`src/rtl/stream_demux_1x2_pkg.sv`:
```
// ============================================================================
// stream_demux_1x2_pkg
// Shared state encoding and buffer depth for the 1:2 packet-locking demux.
// Revision: 1.0
// ============================================================================
`default_nettype none

package stream_demux_1x2_pkg;

  localparam int DEPTH = 2;

  typedef enum logic [1:0] {
    IDLE  = 2'd0,
    LOCK0 = 2'd1,
    LOCK1 = 2'd2
  } state_e;

endpackage

`default_nettype wire

```
`src/rtl/demux_chan_buf.sv`:
```
// ============================================================================
// demux_chan_buf
// Two-entry output FIFO for one demux channel; slot 0 is always the head.
// Revision: 1.0
// ============================================================================
`default_nettype none

module demux_chan_buf
  import stream_demux_1x2_pkg::*;
#(
  parameter int W = 8
) (
  input  logic         clk,
  input  logic         rst_n,
  input  logic         push,
  input  logic [W-1:0] push_data,
  input  logic         push_last,
  output logic         full,
  output logic         out_valid,
  input  logic         out_ready,
  output logic [W-1:0] out_data,
  output logic         out_last
);

  logic [W-1:0] data_q [DEPTH];
  logic [W-1:0] data_d [DEPTH];
  logic         last_q [DEPTH];
  logic         last_d [DEPTH];
  logic [1:0]   count_q;
  logic [1:0]   count_d;
  logic         w_pop;
  logic         w_push;

  assign full      = (count_q == 2'(DEPTH));
  assign out_valid = (count_q != 2'd0);
  assign out_data  = data_q[0];
  assign out_last  = last_q[0];

  assign w_pop  = out_valid && out_ready;
  assign w_push = push && (!full || w_pop);

  always_comb begin
    data_d  = data_q;
    last_d  = last_q;
    count_d = count_q;
    case ({w_push, w_pop})
      2'b10: begin
        data_d[count_q[0]] = push_data;
        last_d[count_q[0]] = push_last;
        count_d            = count_q + 2'd1;
      end
      2'b01: begin
        data_d[0] = data_q[1];
        last_d[0] = last_q[1];
        count_d   = count_q - 2'd1;
      end
      2'b11: begin
        // Shift the survivor to the head, then write the new beat behind it.
        if (count_q == 2'd2) begin
          data_d[0] = data_q[1];
          last_d[0] = last_q[1];
          data_d[1] = push_data;
          last_d[1] = push_last;
        end else begin
          data_d[0] = push_data;
          last_d[0] = push_last;
        end
      end
      default: ;
    endcase
  end

  always_ff @(posedge clk or negedge rst_n) begin
    if (!rst_n) begin
      count_q   <= 2'd0;
      data_q[0] <= '0;
      data_q[1] <= '0;
      last_q[0] <= 1'b0;
      last_q[1] <= 1'b0;
    end else begin
      count_q <= count_d;
      data_q  <= data_d;
      last_q  <= last_d;
    end
  end

endmodule

`default_nettype wire

```
`src/rtl/stream_demux_1x2.sv`:
```
// ============================================================================
// stream_demux_1x2
// Registered 1:2 stream demux; a packet stays locked to the channel chosen on
// its first beat.
// Revision: 1.0
// ============================================================================
`default_nettype none

module stream_demux_1x2
  import stream_demux_1x2_pkg::*;
#(
  parameter int W = 8
) (
  input  logic         clk,
  input  logic         rst_n,
  input  logic         in_valid,
  output logic         in_ready,
  input  logic [W-1:0] in_data,
  input  logic         in_sel,
  input  logic         in_last,
  output logic         out0_valid,
  input  logic         out0_ready,
  output logic [W-1:0] out0_data,
  output logic         out0_last,
  output logic         out1_valid,
  input  logic         out1_ready,
  output logic [W-1:0] out1_data,
  output logic         out1_last,
  output logic         busy
);

  state_e state_q;
  state_e state_d;
  logic   w_target;
  logic   w_accept;
  logic   w_push0;
  logic   w_push1;
  logic   w_full0;
  logic   w_full1;

  always_ff @(posedge clk or negedge rst_n) begin
    if (!rst_n) begin
      state_q <= IDLE;
    end else begin
      state_q <= state_d;
    end
  end

  always_comb begin
    state_d = state_q;
    if (w_accept) begin
      case (state_q)
        IDLE:    state_d = in_last ? IDLE : (in_sel ? LOCK1 : LOCK0);
        LOCK0,
        LOCK1:   state_d = in_last ? IDLE : state_q;
        default: state_d = IDLE;
      endcase
    end
  end

  always_comb begin
    w_target = 1'b0;
    case (state_q)
      IDLE:    w_target = in_sel;
      LOCK1:   w_target = 1'b1;
      default: w_target = 1'b0;
    endcase
    busy     = (state_q != IDLE);
    in_ready = w_target ? !w_full1 : !w_full0;
    w_accept = in_valid && in_ready;
    w_push0  = w_accept && !w_target;
    w_push1  = w_accept && w_target;
  end

  demux_chan_buf #(.W(W)) u_buf0 (
    .clk       (clk),
    .rst_n     (rst_n),
    .push      (w_push0),
    .push_data (in_data),
    .push_last (in_last),
    .full      (w_full0),
    .out_valid (out0_valid),
    .out_ready (out0_ready),
    .out_data  (out0_data),
    .out_last  (out0_last)
  );

  demux_chan_buf #(.W(W)) u_buf1 (
    .clk       (clk),
    .rst_n     (rst_n),
    .push      (w_push1),
    .push_data (in_data),
    .push_last (in_last),
    .full      (w_full1),
    .out_valid (out1_valid),
    .out_ready (out1_ready),
    .out_data  (out1_data),
    .out_last  (out1_last)
  );

endmodule

`default_nettype wire

```
`config.mk`:
```
export PLATFORM = ihp-sg13g2
export DESIGN_NAME = stream_demux_1x2
export DESIGN_NICKNAME = d
export VERILOG_FILES = /design/src/rtl/stream_demux_1x2_pkg.sv /design/src/rtl/demux_chan_buf.sv /design/src/rtl/stream_demux_1x2.sv
export SDC_FILE = /design/constraint.sdc
export NUM_CORES = 1
export LEC_CHECK = 0
export ABC_CLOCK_PERIOD_IN_PS = 1470
export BUFFER_PORTS_ARGS = -buffer_cell sg13g2_buf_2
export CAP_MARGIN = 20
export CORE_AREA = 22 22 126 129
export CTS_BUF_LIST = sg13g2_buf_8
export CTS_CLUSTER_DIAMETER = 30
export DETAILED_ROUTE_END_ITERATION = 12
export DIE_AREA = 0 0 148 151
export RECOVER_POWER = 25
export SETUP_SLACK_MARGIN = 0.05
export SLEW_MARGIN = 20
export SYNTH_ARGS = -nofsm -noshare
export SYNTH_HDL_FRONTEND = slang
export SYNTH_SLANG_ARGS = --single-unit
```
`constraint.sdc`:
```
create_clock -name clk -period 1.47 [get_ports clk]
set_clock_uncertainty 0.05 [all_clocks]
set_input_delay 0.147 -clock clk [delete_from_list [all_inputs] [get_ports clk]]
set_output_delay 0.147 -clock clk [all_outputs]
set_load 0.01 [all_outputs]
```
* After elaboration in Yosys (flattened, before gate mapping) *
Index checks and enable logic that the tools add are counted.

storage, ports and cells
  bits in registers = 42
  bits in latches = 0
  RAM bits = 0
  ROM bits = 0
  input bits = 15
  output and inout port bits = 22
  word-level logic and storage cells = 98
  memories kept = 0

operators by class
  add/sub/neg operators = 4
  $mul = 0
  div/mod/pow operators = 0
  order comparisons = 4
  eq/ne operators = 13
  shift-type cells = 0
  muxes and demuxes = 36
  bitwise operators = 2
  reductions and logical operators = 28

operators with widths
  cell                                                       number
  2-to-1 mux 8 bit                                           6
  one-hot mux 8 bit (3 select lines)                         2
  bitwise mux 16 bit                                         2
  one-hot mux 8 bit (2 select lines)                         2
  demux 8 bit (select 1 bit)                                 2
  equality test 2 bit (second input constant)                7
  nonzero test 2 bit                                         7
  one-hot mux 2 bit (2 select lines)                         3
  logical AND 1 bit                                          9
  2-to-1 mux 1 bit                                           7
  equality test 2 x 1 -> 1 bit (second input constant)       3
  2-to-1 mux 2 bit                                           3
  one-hot mux 1 bit (2 select lines)                         3
  one-hot mux 1 bit (3 select lines)                         2
  AND reduction 2 bit                                        3
  nonzero test 3 bit                                         2
  adder 2 x 1 -> 2 bit (second input constant)               2
  bitwise mux 2 bit                                          2
  greater-or-equal comparator 2 bit (second input constant)  2
  < comparator 2 x 1 -> 1 bit (second input constant)        2
  != test 2 x 1 -> 1 bit (second input constant)             2
  inverter 1 -> 2 bit                                        2
  subtractor 2 x 1 -> 2 bit (second input constant)          2
  zero test 1 bit                                            3
  5 further kinds                                            7

* Depth between registers and ports, before layout *
Gate-level depths: netlist (run 1).

  word-level depth = 9
  mapped depth = 7
  mapped depth without buffers = 5

* Cells and area by module *
From an unflattened synthesis (run 1), not the netlist that was laid out.

second synthesis, totals
  cell total of the unflattened synthesis = 203
  area, all modules = 3902.1 sq um

by module, submodules not included
  module            instances  cells an instance  area an instance (sq um)  seq. area each (sq um)
  demux_chan_buf    2          92                 1819.5                    979.8
  stream_demux_1x2  1          19                 263.1                     98.0

* Worst setup path before layout (run 1) *
Ideal clock, no wire load.

  path kind = register to register
  from = reg state_q[1]
  to = reg u_buf0.last_q, in the netlist u_buf0.out_last
  library setup time = 0.125 ns
  data arrival time = 0.996 ns
  data required time = 1.295 ns
  slack = 0.299 ns
  cell stages (with the launch flop) = 8
  buffers on the path = 2
  clock period less this slack = 1.171 ns
  cells stage by stage = dfrbpq_1 > or2_2 > a221oi_1 > a22oi_1 > buf_4 > buf_16 > a221oi_1 > a21oi_1

on the way
  longest elaborated chain between the ends = 8
  elaborated cells on any way between the ends = 13
  those cells by class = 4 x eq/ne; 3 x mux; 6 x reduce/logical

ends and longest elaborated chain
  item                                                                             line                    RTL
  start, declared                                                                  stream_demux_1x2.sv:32  state_e state_q;
  start signal, assigned                                                           stream_demux_1x2.sv:45  state_q <= state_d;
  equality test 2 bit / zero test 2 bit (equally long branches)                    stream_demux_1x2.sv:63  case (state_q)
  one-hot mux 1 bit (2 select lines) (*)                                           stream_demux_1x2.sv:63
  2-to-1 mux 1 bit                                                                 stream_demux_1x2.sv:69  in_ready = w_target ? !w_full1 : !w_full0;
  logical AND 1 bit                                                                stream_demux_1x2.sv:70  w_accept = in_valid && in_ready;
  logical AND 1 bit (*)                                                            stream_demux_1x2.sv:71  w_push0 = w_accept && !w_target;
  logical AND 1 bit (*)                                                            demux_chan_buf.sv:40    assign w_push = push && (!full || w_pop);
  equality test 2 bit / equality test 2 x 1 -> 1 bit (equally long branches)       demux_chan_buf.sv:46    case ({w_push, w_pop})
  one-hot mux 1 bit (3 select lines) / nonzero test 3 bit (equally long branches)  n/a
  end signal, assigned                                                             demux_chan_buf.sv:83    last_q <= last_d;
  end, declared                                                                    demux_chan_buf.sv:27    logic last_q [DEPTH];

Mark *: on every way between the ends. The rest lies on a longest branch, timed or not.
A chain may end at the register's enable or synchronous reset.

* Final worst setup path (run 1) *
  from = reg state_q[1]
  to = reg u_buf0.data_q, in the netlist u_buf0.out_data[3]

on the way
  longest elaborated chain between the ends = 8
  elaborated cells on any way between the ends = 13
  those cells by class = 4 x eq/ne; 3 x mux; 6 x reduce/logical

ends and longest elaborated chain
  item                                                                             line                    RTL
  equality test 2 bit / zero test 2 bit (equally long branches)                    stream_demux_1x2.sv:63
  one-hot mux 1 bit (2 select lines) (*)                                           stream_demux_1x2.sv:63
  2-to-1 mux 1 bit                                                                 stream_demux_1x2.sv:69
  logical AND 1 bit                                                                stream_demux_1x2.sv:70
  logical AND 1 bit (*)                                                            stream_demux_1x2.sv:71
  logical AND 1 bit (*)                                                            demux_chan_buf.sv:40
  equality test 2 bit / equality test 2 x 1 -> 1 bit (equally long branches)       demux_chan_buf.sv:46
  one-hot mux 8 bit (3 select lines) / nonzero test 3 bit (equally long branches)  n/a
  end signal, assigned                                                             demux_chan_buf.sv:82    data_q <= data_d;
  end, declared                                                                    demux_chan_buf.sv:25    logic [W-1:0] data_q [DEPTH];

Marks and branches as above.

==> impl_metrics.py, run 1 <==
metrics = {
    "global_route": {
        "grt_pass1_vias": 1574,
        "grt.total_usage_pct": 4.24,
        "antenna_found_initial": 0,
        "grt_pass1_wl_um": 10100,
        "grt-ovfl-total": 0,
        "grt_max_degree": 9,
    },
    "power_and_ir_drop": {
        "p_sw_share_pct": 24.8,
        "seq_power_share_pct": 55.5,
        "combPwrFrac_pct": 27.7,
        "switching_power_w": 0.00112,
        "internal-power_w": 0.00340,
        "p_leak_nw": 443,
        "p_per_area_nw_per_um2": 1070,
        "clkPwrFrac_pct": 16.9,
        "ir_drop_mv": 6.64,
    },
    "sta": {
        "fin_crit_ns": 1.31,
        "tightest_slew_ns": 0.301,
        "tns_ns": 0,
        "finalSetupViolCount": 0,
        "relSlewSlack_pct": 88.0,
        "timing.final.crit_share_pct": 88.9,
        "finalHoldViolCount": 0,
        "rsz0062_at_grt": "false",
        "drv_fanout": 0,
        "fmax_mhz": 765,
        "setup_slack_ns": 0.164,
        "slew_violations": 0,
    },
    "setup_path": {
        "cp.required_ns": 1.46,
        "ff2ff_setup_slack_ns": 0.16,
        "reg2reg_to": "u_buf0.out_data[3]",
        "endpoint_kind": "flip-flop",
        "crit_type": "reg2reg",
        "crit_arrival_ns": 1.30,
        "ff2ff_path_depth": 7,
        "crit_fanout": 8,
        "timing.rr.start": "state_q[1]",
        "start_kind": "flip-flop",
    },
    "route": {
        "drt_iter0_drc": 68,
        "wl_metal4_um": 5,
        "post_drt_wl_per_cell_um": 25.9,
        "routed-wl-metal3_um": 2840,
        "routed_wl_um": 6500,
        "route.antenna.remaining_nets": 0,
        "drc": 0,
        "drt_pre_antenna_iters": 4,
        "num_vias": 1456,
        "vias_per_cell": 5.80,
        "route.layer.metal2.wl_um": 3650,
    },
    "cts": {
        "hold_buffers": 0,
        "htree_levels": 3,
        "clockRootBuffer": "buf_8",
        "clkSinkCount": 42,
        "worstSkewPairLatency_ns": 0.17,
        "cts_tree": "done",
        "cts_buffer_depth": 2,
        "cts_buffers": 9,
        "clk_pin_slew_ns": 0.03,
    },
    "synth": {
        "netlist_top_cells_area": "dfrbpq_1 56%, mux2_1 9.3%, a21oi_1 6.1%",
        "syn-cell-area_um2": 3690,
        "netlist.area_leader.share_pct": 55.7,
        "syn_nets": 216,
        "syn_inst": 201,
        "synth_seq_area_share_pct": 55.7,
        "postSynthAreaPerCell_um2": 18.4,
        "synth_cell_types": 25,
        "ys_seq_elements": 42,
        "yosysWarnings": 1,
        "synth_largest_area_cell": "dfrbpq_1",
    },
    "placed_design": {
        "dpl_worst_slack_ns": 0.0741,
        "gp_congestion": 0.507,
        "port_buffers": 36,
        "placed_cell_area_um2": 3930,
        "dpl.hpwl_um": 5000,
    },
    "worst_hold_path": {
        "hold_end": "u_buf1.count_q[1]",
        "hold_depth": 2,
        "min_from": "out1_ready",
        "hp-class": "in2reg",
    },
    "floorplan": {
        "tap_cells": 0,
        "die_y_um": 151,
        "die_area_um2": 22300,
        "io-pin-count": 37,
        "rows": 28,
        "die_width_um": 148,
        "design.core.area_um2": 11000,
        "start_util_pct": 33.6,
    },
    "status": {
        "status": "finished, final reports clean",
    },
    "cells_and_area": {
        "diodes": 0,
        "final_cell_area_um2": 4200,
        "nets": 262,
        "drive_gt1_share_pct": 19.5,
        "area_delta_synth_final_pct": 13.9,
        "nFillCells": 705,
    },
    "run": {
        "max_cap_viol_count": 0,
    },
}
## worst max path at each step
stage | from | to | slack, ns | cells past startpoint
floorplan | state_q[1] | u_buf0.out_last | 0.30 | 7
global placement | in_sel | u_buf0.out_data[3] | 0.14 | 7
detailed placement | in_sel | u_buf0.out_data[3] | 0.07 | 7
CTS | state_q[1] | u_buf0.out_data[3] | 0.06 | 6
global route | u_buf1.count_q[1] | u_buf1.out_last | 0.07 | 6
finish | state_q[1] | u_buf0.out_data[3] | 0.16 | 7
## synthesized netlist by cell type
cell type	instances
dfrbpq_1	42
a21oi_1	25
inv_1	23
buf_1	19
mux2_1	19
a22oi_1	13
nand2b_1	13
a221oi_1	10
nor2_1	5
o21ai_1	4
or2_1	4
buf_4	3
nor3_1	3
or2_2	3
and2_1	2
buf_2	2
nand2_1	2
nand3_1	2
a21o_1	1
buf_16	1
nand2_2	1
nand4_1	1
nor2b_1	1
nor4_1	1
xnor2_1	1
## worst max-delay path: stages (launching register included)
cell and delay [ns]:
dfrbpq_1 0.21, or2_2 0.17, a221oi_1 0.13, buf_2 0.13, a21o_1 0.12, buf_1 0.16
a221oi_1 0.12, a21oi_1 0.09
## flip-flops by register name, indices dropped and copies added (netlist names)
name	count
u_buf0.data_q	8
u_buf0.out_data	8
u_buf1.data_q	8
u_buf1.out_data	8
state_q	2
u_buf0.count_q	2
u_buf1.count_q	2
u_buf0.last_q	1
u_buf0.out_last	1
u_buf1.last_q	1
u_buf1.out_last	1
## stage by stage
| stage | hold slack, ns | instances | utilization, % | total power, W |
|---|---|---|---|---|
| after global placement | 0.232 | 232 | 35.8 | 0.00374 |
| after detailed placement | 0.231 | 232 | 35.8 | 0.00377 |
| after global routing | 0.126 | 251 | 38.3 | 0.00478 |
| after floorplan | 0.178 | 201 | - | 0.00342 |
| after CTS | 0.123 | 247 | 38.0 | 0.00456 |
| final | 0.131 | 251 | 38.3 | 0.00452 |
## logic make-up (layout without fill, tap and decap cells)
| group | Yosys count | count (layout) | synth area share (%) |
|---|---|---|---|
| AOI/OAI and AO/OA | 53 | 53 | 15.2 |
| xor gates and xnor gates | 1 | 1 | 0.393 |
| buffers and inverters | 48 | 98 | 10.0 |
| DFF | 42 | 42 | 55.7 |
| muxes | 19 | 19 | 9.34 |
| and+or+nand+nor | 38 | 38 | 9.29 |
## layout by cell type (no fill, tap or decap)
master,n
dfrbpq_1,42
a221oi_1,10
buf_8,9
inv_1,29
buf_2,34
buf_1,24
nand2_1,2
nor2_1,5
o21ai_1,4
buf_4,2
nor2b_1,1
or2_1,4
and2_1,2
a22oi_1,13
nand4_1,1
or2_2,3
xnor2_1,1
a21oi_1,25
mux2_1,19
nand3_1,2
nor4_1,1
nor3_1,3
a21o_1,1
nand2_2,1
nand2b_1,13
## layout make-up
cell class                 instances  area [um^2]  area share (%)
clock inverter                     6         32.7           0.777
clock buffer                       9          212            5.05
timing repair buffer              60          512            12.2
multi-input combinational        111         1260            30.1
sequential                        42         2060            48.9
inverter                          23          125            2.98
## power groups by stage
| stage | clock network (W) | registers, W | logic [W] |
|---|---|---|---|
| final | 0.000762 | 0.00251 | 0.00125 |
| after global routing | 0.000825 | 0.00256 | 0.00140 |
| after CTS | 0.000781 | 0.00251 | 0.00126 |
| after detailed placement | 0 | 0.00252 | 0.00125 |
| after global placement | 0 | 0.00252 | 0.00123 |
| after floorplan | 0 | 0.00246 | 0.000959 |
## per-layer routing
layer / track usage (%) / up-vias / share of wire [%]
Metal5: 0 / - / 0
Metal4: 0 / 0 / 0.077
Metal3: 7.01 / 4 / 44
Metal2: 10.4 / 637 / 56
Metal1: - / 815 / -
## timing repair
item | CTS | global route
setup buffers | 0 | 4
gates resized for setup | 0 | 0
endpoints found under the hold margin | 0 | 0
setup endpoints to repair | 0 | 14
(Power assumes the default switching activity.)
==> inputs of run 2 (changes only) <==
--- a/config.mk
+++ b/config.mk
@@ -10,3 +10,3 @@
 export CAP_MARGIN = 20
-export CORE_AREA = 22 22 126 129
+export CORE_AREA = 22 22 101 162
 export CTS_BUF_LIST = sg13g2_buf_8
@@ -14,3 +14,3 @@
 export DETAILED_ROUTE_END_ITERATION = 12
-export DIE_AREA = 0 0 148 151
+export DIE_AREA = 0 0 123 184
 export RECOVER_POWER = 25
--- a/constraint.sdc
+++ b/constraint.sdc
@@ -4,2 +4,2 @@
 set_output_delay 0.147 -clock clk [all_outputs]
-set_load 0.01 [all_outputs]
+set_load 0.05 [all_outputs]
==> run 2 against run 1 <==
Against the previous run: cell area up 0.65%; utilization up 1.2 points; critical path type unchanged; critical path depth down 1.
==> impl_metrics.py, run 2 (same netlist as run 1, synthesis figures left out) <==
metrics = {
    "status": {
        "status": "finished, final reports clean",
    },
    "sta": {
        "tightest_slew_ns": 0.306,
        "rsz0062_at_grt": "false",
        "fin_crit_ns": 1.30,
        "fmax_mhz": 769,
        "finalHoldViolCount": 0,
        "finalSetupViolCount": 0,
        "tns_ns": 0,
        "drv_fanout": 0,
        "timing.final.crit_share_pct": 88.5,
        "relSlewSlack_pct": 87.8,
        "slew_violations": 0,
        "worst_hold_slack_ns": 0.122,
    },
    "route": {
        "routed_wl_um": 6950,
        "route.layer.metal2.wl_um": 4300,
        "routed-wl-metal3_um": 2590,
        "drt_pre_antenna_iters": 4,
        "drt_iter0_drc": 90,
        "wl_metal4_um": 63,
        "post_drt_wl_per_cell_um": 27.4,
        "num_vias": 1532,
        "drc": 0,
        "route.antenna.remaining_nets": 0,
        "vias_per_cell": 6.03,
    },
    "setup_path": {
        "endpoint_kind": "flip-flop",
        "start_kind": "flip-flop",
        "crit_arrival_ns": 1.29,
        "cp.required_ns": 1.46,
        "crit_type": "reg2reg",
        "crit_fanout": 8,
    },
    "worst_hold_path": {
        "hp-class": "in2reg",
    },
    "global_route": {
        "grt_pass1_vias": 1577,
        "top_usage_layer": "Metal2",
        "grt_max_degree": 9,
        "grt.total_usage_pct": 4.40,
        "metal2_usage_pct": 12.9,
        "antenna_found_initial": 0,
        "grt-ovfl-total": 0,
        "grtUsagemetal4_pct": 0,
        "grt_pass1_wl_um": 10700,
        "grt_use_metal3_pct": 5.69,
    },
    "floorplan": {
        "die_area_um2": 22600,
        "io-pin-count": 37,
        "die_y_um": 184,
        "start_util_pct": 34.5,
        "rows": 36,
        "design.core.area_um2": 10700,
        "tap_cells": 0,
        "die_width_um": 123,
    },
    "power_and_ir_drop": {
        "ir_drop_mv": 3.26,
        "p_total_w": 0.00499,
        "p_per_area_nw_per_um2": 1180,
        "p_leak_nw": 424,
    },
    "cells_and_area": {
        "final_cell_mix": "42 x dfrbpq_1, 37 x buf_2, 29 x inv_1, 25 x a21oi_1, 24 x buf_1",
        "final_common_cell": "dfrbpq_1",
        "diodes": 0,
        "nFillCells": 691,
        "area_delta_synth_final_pct": 14.6,
        "nets": 265,
        "drive_gt1_share_pct": 20.5,
    },
    "cts": {
        "cts_tree": "done",
        "cts_buffer_depth": 2,
        "htree_levels": 3,
        "cts_buffers": 9,
        "hold_buffers": 0,
        "clockRootBuffer": "buf_8",
        "clk_pin_slew_ns": 0.03,
        "cts_setup_buffers": 0,
        "clkSinkCount": 42,
        "worstSkewPairLatency_ns": 0.17,
        "cts_resized": 0,
    },
    "placed_design": {
        "port_buffers": 36,
        "gp_congestion": 0.490,
        "dpl.hpwl_um": 5370,
    },
    "run": {
        "max_cap_viol_count": 0,
    },
}
[run 2: area by class of cell]
class	instances	area, um^2	share of cell area, %
inverter	23	125	2.96
sequential	42	2060	48.6
multi-input combinational	111	1260	29.9
clock buffer	9	212	5.02
timing repair buffer	63	539	12.7
clock inverter	6	32.7	0.772
[run 2: where the power goes]
part	switching [W]	internal, W
clock	0.000296	0.000462
combinational	0.00107	0.000652
sequential	0.000198	0.00231
total	0.00156	0.00342
[run 2: final timing paths]
check	startpoint	to	slack [ns]	depth (start not counted)
max	u_buf1.count_q[1]	u_buf1.out_data[3]	0.17	6
min	out0_ready	u_buf0.count_q[1]	0.12	2
max reg2reg	u_buf1.count_q[1]	u_buf1.out_data[3]	0.17	6
min reg2reg	u_buf0.out_data[7]	u_buf0.out_data[7]	0.24	2
max in group asynchronous	rst_n	u_buf1.out_data[0]	0.70	3
min in group asynchronous	rst_n	u_buf0.data_q[2]	0.25	1
[run 2: routing by layer]
metal / up-vias / share of wire (%)
Metal1: 821 / -
Metal2: 701 / 62
Metal3: 10 / 37
Metal4: 0 / 0.91
Metal5: - / 0
[run 2: critical path, stage by stage (launching register included)]
cell and delay (ns):
dfrbpq_1 0.21, nor2b_1 0.10, nor4_1 0.28, a22oi_1 0.16
buf_1 0.17, nand2b_1 0.11, a22oi_1 0.08
[run 2: metrics by stage]
step | setup WS [ns] | cell area, um^2 | cells | utilization (%)
5_1_grt | 0.0753 | 4230 | 254 | 39.5
2_1_floorplan | 0.299 | 3690 | 201 | -
6_report | 0.169 | 4230 | 254 | 39.5
3_5_place_dp | 0.0897 | 3950 | 235 | 36.9
3_3_place_gp | 0.148 | 3950 | 235 | 36.9
4_1_cts | 0.0872 | 4190 | 250 | 39.2
